[config.mk]
export PLATFORM = ihp-sg13g2
export DESIGN_NAME = reg_select_decoder
export DESIGN_NICKNAME = d
export VERILOG_FILES = /design/src/rtl/reg_select_decoder.sv
export SDC_FILE = /design/constraint.sdc
export NUM_CORES = 1
export LEC_CHECK = 0
export BUFFER_PORTS_ARGS = -buffer_cell sg13g2_buf_2
export CORE_UTILIZATION = 30
export CTS_BUF_LIST = sg13g2_buf_8 sg13g2_buf_16
export DETAILED_ROUTE_END_ITERATION = 8
export HOLD_SLACK_MARGIN = 0.06
export PLACE_DENSITY = 0.58
export SLEW_MARGIN = 20
export SYNTH_ARGS = -nofsm -noshare
export SYNTH_HDL_FRONTEND = slang
export SYNTH_SLANG_ARGS = --single-unit
export TNS_END_PERCENT = 100
[constraint.sdc]
create_clock -name i_clk -period 1.4 [get_ports i_clk]
set_clock_uncertainty 0.15 [all_clocks]
set_input_delay 0.07 -clock i_clk [delete_from_list [all_inputs] [get_ports i_clk]]
set_output_delay 0.07 -clock i_clk [all_outputs]
set_load 0.005 [all_outputs]
[src/rtl/reg_select_decoder.sv]
// reg_select_decoder
// Sequenced 5-to-32 register-select decoder. Turns a register index into a
// registered one-hot enable for the register file. Single mode issues one
// enable; sweep mode walks the index from idx_a to idx_b (inclusive, modulo
// NREG), one enable per cycle, for register dump/clear sequences.
//
// Ports:
//   i_clk      rising-edge clock
//   i_reset_n  asynchronous active-low reset
//   i_start    request a new operation (sampled only in idle)
//   i_sweep    0 = single, 1 = sweep (sampled with start)
//   i_idx_a    single index / sweep start index (sampled with start)
//   i_idx_b    sweep end index, inclusive (sampled with start)
//   i_abort    synchronous abort, back to idle with no done pulse
//   o_en_out   registered one-hot enable, zero when not issuing
//   o_idx_out  index currently on o_en_out, holds last value otherwise
//   o_busy     high while issuing and in the done cycle
//   o_done     one-cycle completion pulse
module reg_select_decoder #(
    parameter int unsigned NREG = 32,
    parameter int unsigned IDXW = 5
) (
    input  logic            i_clk,
    input  logic            i_reset_n,
    input  logic            i_start,
    input  logic            i_sweep,
    input  logic [IDXW-1:0] i_idx_a,
    input  logic [IDXW-1:0] i_idx_b,
    input  logic            i_abort,
    output logic [NREG-1:0] o_en_out,
    output logic [IDXW-1:0] o_idx_out,
    output logic            o_busy,
    output logic            o_done
);

    typedef enum logic [1:0] {
        StIdle,
        StIssue,
        StDone
    } state_e;

    localparam logic [NREG-1:0] OneHotBase = {{(NREG - 1){1'b0}}, 1'b1};

    state_e          r_state;
    logic [IDXW-1:0] r_cur;
    logic [IDXW-1:0] r_end;
    logic [NREG-1:0] r_en_out;
    logic [IDXW-1:0] r_idx_out;
    logic            r_busy;
    logic            r_done;

    state_e          w_state_d;
    logic [IDXW-1:0] w_cur_d;
    logic [IDXW-1:0] w_end_d;
    logic [NREG-1:0] w_en_d;
    logic [IDXW-1:0] w_idx_d;
    logic            w_busy_d;
    logic            w_done_d;
    logic [IDXW-1:0] w_cur_nxt;

    // NREG == 2**IDXW, so the natural IDXW-bit wrap gives the modulo-NREG step.
    assign w_cur_nxt = r_cur + IDXW'(1);

    // Outputs are computed one cycle ahead so that they come straight from flops.
    always_comb begin
        w_state_d = r_state;
        w_cur_d   = r_cur;
        w_end_d   = r_end;
        w_en_d    = '0;
        w_idx_d   = r_idx_out;
        w_busy_d  = 1'b0;
        w_done_d  = 1'b0;
        unique case (r_state)
            StIdle: begin
                if (!i_abort && i_start) begin
                    w_state_d = StIssue;
                    w_cur_d   = i_idx_a;
                    // Single mode is a sweep whose end equals its start.
                    w_end_d   = i_sweep ? i_idx_b : i_idx_a;
                    w_en_d    = OneHotBase << i_idx_a;
                    w_idx_d   = i_idx_a;
                    w_busy_d  = 1'b1;
                end
            end
            StIssue: begin
                if (i_abort) begin
                    w_state_d = StIdle;
                end else if (r_cur == r_end) begin
                    w_state_d = StDone;
                    w_busy_d  = 1'b1;
                    w_done_d  = 1'b1;
                end else begin
                    w_cur_d  = w_cur_nxt;
                    w_en_d   = OneHotBase << w_cur_nxt;
                    w_idx_d  = w_cur_nxt;
                    w_busy_d = 1'b1;
                end
            end
            StDone: begin
                w_state_d = StIdle;
            end
            default: begin
                w_state_d = StIdle;
            end
        endcase
    end

    always_ff @(posedge i_clk or negedge i_reset_n) begin
        if (!i_reset_n) begin
            r_state   <= StIdle;
            r_cur     <= '0;
            r_end     <= '0;
            r_en_out  <= '0;
            r_idx_out <= '0;
            r_busy    <= 1'b0;
            r_done    <= 1'b0;
        end else begin
            r_state   <= w_state_d;
            r_cur     <= w_cur_d;
            r_end     <= w_end_d;
            r_en_out  <= w_en_d;
            r_idx_out <= w_idx_d;
            r_busy    <= w_busy_d;
            r_done    <= w_done_d;
        end
    end

    assign o_en_out  = r_en_out;
    assign o_idx_out = r_idx_out;
    assign o_busy    = r_busy;
    assign o_done    = r_done;

endmodule

==> flow_metrics.tcl, run 1 <==
set metrics [dict create \
    status "finished clean" \
    row_count 29 \
    cts_inserted_buffers 9 \
    dieWidth_um 149.5 \
    cts_buffer_depth 2 \
    viasPerCell 5.930 \
    syn-cell-area_um2 3935 \
    initialDrtViolationCount 130 \
    crit_fanout 5 \
    post_cts_resized 0 \
    r2r-start "r_state[0]$_DFFE_PN0P_" \
    cp-start-kind "register" \
    crit_required_ns 1.29 \
    rr_endpoint "o_en_out[21]$_DFF_PN0_" \
    p_per_area_nw_per_um2 737.9 \
    ff2ff_path_depth 5 \
    cts.sinks 46 \
    yosysWarningCount 1 \
    gr-usage-all-layers_pct 5.210 \
    n_fill_cell 802 \
    ys_seq_elements 46 \
    dieArea_um2 22360 \
    grt.overflow.total 0 \
    synth_cell_types 26 \
    arrival_ns 1.18 \
    routed-via-count 1951 \
    multi_input_area_um2 1501 \
    end_kind "register" \
    avgSynthCellArea_um2 17.49 \
    nNetsFinal 344 \
    timing.fmax_ghz 0.7730 \
    setup_violations 0 \
    path_clk_slew_ns 0.03 \
    drtAntennaViolNets 0 \
    diodes 0 \
    ir_drop_mv 8.863 \
    worstSetupPathType "register to register" \
    firstDrtPassIters 4 \
    regToRegSetupSlack_ns 0.11 \
    grt_max_degree 9 \
    gp_congestion 0.5332 \
    hold_viol 0 \
    area_growth_pct 27.80 \
    fp.coreArea_um2 12520 \
    drc_errors 0 \
    whs_ns 0.08506 \
    maxCapViolations 0 \
    finalWirelength_um 8537 \
    hold_path_depth 4 \
    regArea_um2 2253 \
    grt_pass1_vias 1944 \
    grt_pass1_wl_um 12700 \
    final_common_cell "buf_2" \
    tns_ns 0 \
    drive_above_1_share_pct 24.92 \
    port_buffers 53 \
    min_period_ns 1.294 \
    start_util_pct 31.43 \
    drv_fanout 0 \
    slew_viol_final 0 \
    htreeDepth 3 \
    place_hpwl_um 6620 \
    hp-class "input port to register" \
    synth-seq-area-share_pct 57.26 \
    die_h_um 149.5 \
    hold_start "i_abort" \
    io_pins 54 \
    layout_common_cells "55 x buf_2, 46 x nand2_1, 46 x dfrbpq_1" \
    worst-slew-pin-transition_ns 0.3160 \
    hold-path-endpoint "o_idx_out[2]$_DFFE_PN0P_" \
    insertion_delay_ns 0.17 \
    leakagePower_nw 492.1 \
    cts_tree "built" \
    max_slew_margin_pct 87.40 \
    rsz0062_at_grt "false" \
    syn_inst 225 \
    grt_antenna_before_repair 0 \
    fin_crit_sh_pct 92.40 \
    clockRootBuffer "buf_8" \
    syn-num-nets 240 \
    total_power_w 0.003711 \
    routedWlPerCell_um 25.95 \
    tapCellCount 0 \
]
[how the worst max path moves through the flow]
stage / from / endpoint / cells after the start
finish: r_state[0]$_DFFE_PN0P_ / o_en_out[21]$_DFF_PN0_ / 5
global route: r_state[1]$_DFFE_PN0P_ / o_en_out[26]$_DFF_PN0_ / 4
detailed placement: r_state[0]$_DFFE_PN0P_ / o_en_out[5]$_DFF_PN0_ / 5
global placement: r_state[0]$_DFFE_PN0P_ / o_en_out[15]$_DFF_PN0_ / 5
floorplan: o_idx_out[0]$_DFFE_PN0P_ / o_en_out[14]$_DFF_PN0_ / 6
CTS: r_state[0]$_DFFE_PN0P_ / o_en_out[5]$_DFF_PN0_ / 5
[repair_timing]
action,4_1_cts,5_1_grt
hold buffers,15,0
setup buffers,0,10
endpoints found under the setup margin,0,27
hold endpoints to repair,19,0
[stage by stage]
step | std cells | setup WS (ns) | cell area, µm² | utilization [%]
2_1_floorplan | 225 | 0.2717 | 3935 | -
3_3_place_gp | 293 | 0.04306 | 4443 | 35.48
3_5_place_dp | 293 | 0.04705 | 4443 | 35.48
4_1_cts | 319 | 0.05026 | 4912 | 39.22
5_1_grt | 329 | 0.009669 | 5030 | 40.16
6_report | 329 | 0.1064 | 5030 | 40.16
[synthesized netlist by cell type]
library cell / n / area share, %
nor3_1: 4 / 0.92
inv_1: 6 / 0.83
nand2b_1: 3 / 0.69
a21oi_1: 8 / 1.8
o21ai_1: 44 / 10
and2_1: 2 / 0.46
xnor2_1: 1 / 0.37
nor2b_2: 1 / 0.32
nor2_2: 1 / 0.28
dfrbpq_1: 46 / 57
buf_8: 5 / 3.0
nor4_2: 1 / 0.55
nor3_2: 3 / 1.2
nand2_2: 3 / 0.83
a221oi_1: 2 / 0.74
a22oi_1: 5 / 1.4
nand2b_2: 3 / 1.1
nor2_1: 10 / 1.8
nand2_1: 46 / 8.5
nand3_1: 11 / 2.5
nand4_1: 3 / 0.83
buf_1: 3 / 0.55
nor2b_1: 8 / 1.8
buf_2: 1 / 0.23
xor2_1: 4 / 1.5
or2_1: 1 / 0.23
[final cells by class]
cell class                      count  share of cell area (%)
Inverter                            6                  0.6494
Timing Repair Buffer              102                   20.27
Sequential cell                    46                   44.81
Clock inverter                      2                  0.2165
Clock buffer                        9                   4.221
Multi-Input combinational cell    164                   29.83
[flip-flops by register name, indices dropped and copies added (netlist names)]
signal     count
o_busy         1
o_en_out      32
r_state        2
o_done         1
o_idx_out      5
r_end          5
[cell families after synthesis]
kind of cell / synth area share (%)
AO/OA/AOI/OAI: 14.10
AND/OR/NAND/NOR: 22.18
flip-flops: 57.26
XOR/XNOR: 1.844
buffers and inverters: 4.611
[critical path, stage by stage, from the launching register on]
cell      delay [ns]
dfrbpq_1        0.19
nor2b_1         0.14
nand3_1         0.26
nor2_1          0.27
nand2_1         0.10
o21ai_1         0.05
[layer usage]
layer   vias to the layer above  GRT usage, %  wire [µm]
Metal4                        0             0        193
Metal1                     1015             -          -
Metal5                        -             0          0
Metal2                      900         12.37       4239
Metal3                       36         8.824       4104
[power breakdown]
part | total, W | switching (W) | internal [W]
logic | 0.000859 | 0.000520 | 0.000339
registers | 0.00207 | 0.0000804 | 0.00199
clock network | 0.000787 | 0.000310 | 0.000476
No activity file was read; power rests on OpenSTA's default activity.
==> inputs of run 2 (changes only) <==
--- a/config.mk
+++ b/config.mk
@@ -10,7 +10,9 @@
 export CTS_BUF_LIST = sg13g2_buf_8 sg13g2_buf_16
 export DETAILED_ROUTE_END_ITERATION = 8
 export HOLD_SLACK_MARGIN = 0.06
+export MAX_ROUTING_LAYER = Metal4
 export PLACE_DENSITY = 0.58
+export SETUP_SLACK_MARGIN = 0.15
 export SLEW_MARGIN = 20
 export SYNTH_ARGS = -nofsm -noshare
 export SYNTH_HDL_FRONTEND = slang
==> flow_metrics.tcl, run 2 (synthesis gave the netlist of run 1 again) <==
set metrics [dict create \
    status "finished clean" \
    min_period_ns 1.235 \
    routedWlPerCell_um 26.06 \
    tapCellCount 0 \
    gp_congestion 0.6644 \
    start_util_pct 31.43 \
    insertion_delay_ns 0.17 \
    initialDrtViolationCount 107 \
    p_int_w 0.002819 \
    seqPwrFrac_pct 55.1 \
    hold_viol 0 \
    grt_antenna_before_repair 0 \
    switching_share_pct 24.91 \
    drtAntennaViolNets 0 \
    area_growth_pct 31.40 \
    timing.fmax_ghz 0.8100 \
    setup_violations 0 \
    finalWirelength_um 8782 \
    ir_drop_mv 10.68 \
    firstDrtPassIters 4 \
    largest_reg_flops 32 \
    clockRootBuffer "buf_8" \
    htreeDepth 3 \
    fin_crit_sh_pct 88.18 \
    cts_inserted_buffers 9 \
    viasPerCell 6.018 \
    leakagePower_nw 487.1 \
    nNetsFinal 352 \
    p_sw_w 0.0009351 \
    rsz0062_at_grt "true" \
    dieArea_um2 22360 \
    cts_buffer_depth 2 \
    gr-usage-all-layers_pct 7.369 \
    final_util_pct 41.29 \
    grt_pass1_wl_um 13050 \
    grt_pass1_vias 2030 \
    cp-start-kind "register" \
    combPwrFrac_pct 23.9 \
    fp.coreArea_um2 12520 \
    drive_above_1_share_pct 28.78 \
    dieWidth_um 149.5 \
    io_pins 54 \
    maxCapViolations 0 \
    n_fill_cell 790 \
    grt_max_degree 9 \
    tns_ns 0 \
    crit_required_ns 1.28 \
    max_slew_margin_pct 87.27 \
    grt.overflow.total 0 \
    routed-via-count 2028 \
    slew_viol_final 0 \
    clockPowerShare_pct 21.0 \
    port_buffers 53 \
    p_per_area_nw_per_um2 726.1 \
    cts.sinks 46 \
    die_h_um 149.5 \
    regArea_um2 2255 \
    path_clk_slew_ns 0.03 \
    final_common_cell "buf_2" \
    drc_errors 0 \
    crit_fanout 5 \
    arrival_ns 1.12 \
    worstSetupPathType "register to register" \
    worst-slew-pin-transition_ns 0.3193 \
    diodes 0 \
    layout_common_cells "56 x buf_2, 46 x nand2_1, 45 x dfrbpq_1" \
    multi_input_area_um2 1542 \
    hp-class "input port to register" \
    drv_fanout 0 \
    cts_tree "built" \
    place_hpwl_um 6620 \
    end_kind "register" \
    row_count 29 \
]
[run 2: area by class of cell]
| cell class | count | share of cell area (%) |
|---|---|---|
| Sequential cell | 46 | 43.61 |
| Multi-Input combinational cell | 164 | 29.82 |
| Timing Repair Buffer | 110 | 21.58 |
| Clock buffer | 9 | 4.105 |
| Inverter | 6 | 0.6667 |
| Clock inverter | 2 | 0.2105 |
[run 2: worst paths after layout]
kind,from,to,slack [ns],cells after the start
worst max-delay path,r_state[0]$_DFFE_PN0P_,o_en_out[11]$_DFF_PN0_,0.17,6
min in group asynchronous,i_reset_n,o_idx_out[3]$_DFFE_PN0P_,0.37,2
max in group asynchronous,i_reset_n,o_en_out[26]$_DFF_PN0_,0.31,4
worst min-delay path,i_abort,o_idx_out[2]$_DFFE_PN0P_,0.05,4
worst max register to register,r_state[0]$_DFFE_PN0P_,o_en_out[11]$_DFF_PN0_,0.17,6
worst min register to register,r_end[3]$_DFFE_PN0P_,r_end[3]$_DFFE_PN0P_,0.15,2
[run 2: timing repair]
action / 4_1_cts / 5_1_grt
setup buffers: 10 / 7
gates cloned: 0 / 0
hold buffers: 16 / 0
hold endpoints to repair: 23 / 0
gates resized for setup: 1 / 11
pin swaps: 6 / 5
setup endpoints to repair: 29 / 41
[run 2: worst max-delay path: stages, from the launching register on]
cell and delay (ns):
dfrbpq_1 0.21, nor2b_2 0.16, nand2b_2 0.12, nor2_2 0.12
nand3_1 0.11, buf_4 0.11, o21ai_1 0.11
[run 2: per-layer routing]
metal / GRT usage, % / up-vias / wire [µm]
Metal3: 9.223 / 70 / 4238
Metal2: 12.33 / 926 / 4183
Metal5: - / - / 0
Metal4: 0.02055 / 0 / 360
Metal1: - / 1032 / -
[run 2: per-stage QoR]
stage	instances	setup WS, ns	hold WS, ns	area, µm²	total power, W
floorplan	225	0.2717	0.01701	3935	0.002671
global placement	293	0.04306	0.1353	4443	0.002860
detailed placement	293	0.04705	0.1349	4443	0.002864
CTS	330	0.1576	0.06229	5068	0.003728
global route	337	0.1097	0.07116	5171	0.003922
finish	337	0.1655	0.04831	5171	0.003755
[run 2: power by group through the flow]
stage | combinational, W | sequential (W) | clock (W)
6_report | 0.000897 | 0.00207 | 0.000787
5_1_grt | 0.000992 | 0.00209 | 0.000844
4_1_cts | 0.000861 | 0.00207 | 0.000801
3_5_place_dp | 0.000782 | 0.00208 | 0
3_3_place_gp | 0.000783 | 0.00208 | 0
2_1_floorplan | 0.000603 | 0.00207 | 0
==> inputs of run 3 (changes only) <==
--- a/config.mk
+++ b/config.mk
@@ -11,7 +11,7 @@
 export DETAILED_ROUTE_END_ITERATION = 8
 export HOLD_SLACK_MARGIN = 0.06
 export MAX_ROUTING_LAYER = Metal4
-export PLACE_DENSITY = 0.58
+export PLACE_DENSITY_LB_ADDON = 0.1
 export SETUP_SLACK_MARGIN = 0.15
 export SLEW_MARGIN = 20
 export SYNTH_ARGS = -nofsm -noshare
==> flow_metrics.tcl, run 3 (synthesis gave the netlist of run 1 again) <==
set metrics [dict create \
    diodes 0 \
    rr_endpoint "o_en_out[11]$_DFF_PN0_" \
    drive_above_1_share_pct 27.27 \
    maxCapViolations 0 \
    layout_common_cells "56 x buf_2, 46 x nand2_1, 46 x dfrbpq_1" \
    slowest_delay_ns 0.19 \
    port_buffers 53 \
    cts_inserted_buffers 9 \
    status "finished clean" \
    insertion_delay_ns 0.17 \
    ff2ff_path_depth 6 \
    hold_path_depth 4 \
    grt_pass1_wl_um 13560 \
    cp.buffers_inverters 3 \
    cp_cell_sequence "buf_1, inv_1, xnor2_1, nand2b_2, buf_4, o21ai_1" \
    drv_fanout 0 \
    leakagePower_nw 484.3 \
    tapCellCount 0 \
    place_area_um2 4518 \
    clockRootBuffer "buf_8" \
    die_h_um 149.5 \
    final_area_um2 5158 \
    metal2_usage_pct 13.98 \
    viasPerCell 5.545 \
    start_util_pct 31.43 \
    io_pins 54 \
    hold_viol 0 \
    arrival_ns 1.07 \
    nNetsFinal 356 \
    fp.coreArea_um2 12520 \
    path_clk_slew_ns 0.03 \
    end_kind "register" \
    grt_antenna_before_repair 0 \
    grt-busiest-layer "Metal2" \
    hp-class "input port to register" \
    crit_required_ns 1.29 \
    gr-usage-all-layers_pct 7.769 \
    r2r-start "o_idx_out[4]$_DFFE_PN0P_" \
    gp_congestion 0.6224 \
    critPathTopFamily "buffers and inverters" \
    rsz0062_at_grt "true" \
    area_growth_pct 31.07 \
    fin_crit_sh_pct 84.30 \
    grt.overflow.total 0 \
    cts_tree "built" \
    hold-path-endpoint "o_idx_out[2]$_DFFE_PN0P_" \
    slew_viol_final 0 \
    min_period_ns 1.180 \
    row_count 29 \
    ir_drop_mv 9.243 \
    tns_ns 0 \
    cp-start-kind "register" \
    grt_max_degree 9 \
    cts_buffer_depth 2 \
    p_per_area_nw_per_um2 740.8 \
    drc_errors 0 \
    htreeDepth 3 \
    worst-slew-pin-transition_ns 0.3246 \
    firstDrtPassIters 4 \
    whs_ns 0.06829 \
    regToRegSetupSlack_ns 0.22 \
    place_hpwl_um 6848 \
    dieArea_um2 22360 \
    grt_pass1_vias 2020 \
    routed-via-count 1891 \
    setup_violations 0 \
    final_common_cell "buf_2" \
    max_slew_margin_pct 87.05 \
    hold_start "i_idx_a[2]" \
    crit_fanout 5 \
    largest_reg_flops 32 \
    finalWirelength_um 8808 \
    routedWlPerCell_um 25.83 \
    grt_use_metal3_pct 8.983 \
    slowest_stage "dfrbpq_1" \
    drtAntennaViolNets 0 \
    dieWidth_um 149.5 \
    worstSetupPathType "register to register" \
    cts.sinks 46 \
    initialDrtViolationCount 97 \
    use_metal4_pct 0 \
    timing.fmax_ghz 0.8473 \
]
run 3: repair_timing:
| action | in CTS | in global routing |
|---|---|---|
| resized for setup | 2 | 8 |
| pin swaps | 0 | 7 |
| endpoints found under the hold margin | 18 | 0 |
| hold buffers | 12 | 0 |
| setup buffers | 3 | 12 |
| setup endpoints to repair | 26 | 34 |
run 3: tightest hold or removal path: cells and delay by family:
| family | cells | cell delay (ns) |
|---|---|---|
| simple gates | 2 | 0.13 |
| buf+inv | 1 | 0.09 |
| compound gates | 1 | 0.06 |
run 3: area by class of cell:
cell class	instances	area, µm²
fill	810	7365
sequential	46	2253
multi-input combinational	164	1531
timing repair buffer	114	1118
clock buffer	9	212.3
clock inverter	2	10.89
inverter	6	32.66
run 3: per-layer routing:
layer	part of all wire (%)	routed length [µm]
Metal4	1.2	102
Metal3	45	3977
Metal5	0	0
Metal2	54	4727
run 3: metrics by stage:
stage | utilization, % | instances | setup WS (ns) | total power (W)
2_1_floorplan | - | 225 | 0.2717 | 0.002671
3_3_place_gp | 36.08 | 303 | 0.09839 | 0.002899
3_5_place_dp | 36.08 | 303 | 0.09552 | 0.002899
4_1_cts | 39.89 | 329 | 0.1688 | 0.003744
5_1_grt | 41.19 | 341 | 0.1433 | 0.004023
6_report | 41.19 | 341 | 0.2198 | 0.003821
run 3: how the worst max path moves through the flow:
stage / start / endpoint / slack (ns) / cells past startpoint
after detailed placement: o_idx_out[1]$_DFFE_PN0P_ / o_en_out[23]$_DFF_PN0_ / 0.1 / 5
after floorplan: o_idx_out[0]$_DFFE_PN0P_ / o_en_out[14]$_DFF_PN0_ / 0.27 / 6
final: o_idx_out[4]$_DFFE_PN0P_ / o_en_out[11]$_DFF_PN0_ / 0.22 / 6
after global routing: o_idx_out[2]$_DFFE_PN0P_ / o_en_out[27]$_DFF_PN0_ / 0.14 / 7
after CTS: r_state[0]$_DFFE_PN0P_ / o_en_out[23]$_DFF_PN0_ / 0.17 / 5
after global placement: r_state[0]$_DFFE_PN0P_ / o_en_out[9]$_DFF_PN0_ / 0.1 / 5
run 3: power by group:
group,switching [W],internal [W]
sequential,0.0000659,0.00199
clock,0.000310,0.000476
combinational,0.000564,0.000419
total,0.000941,0.00288
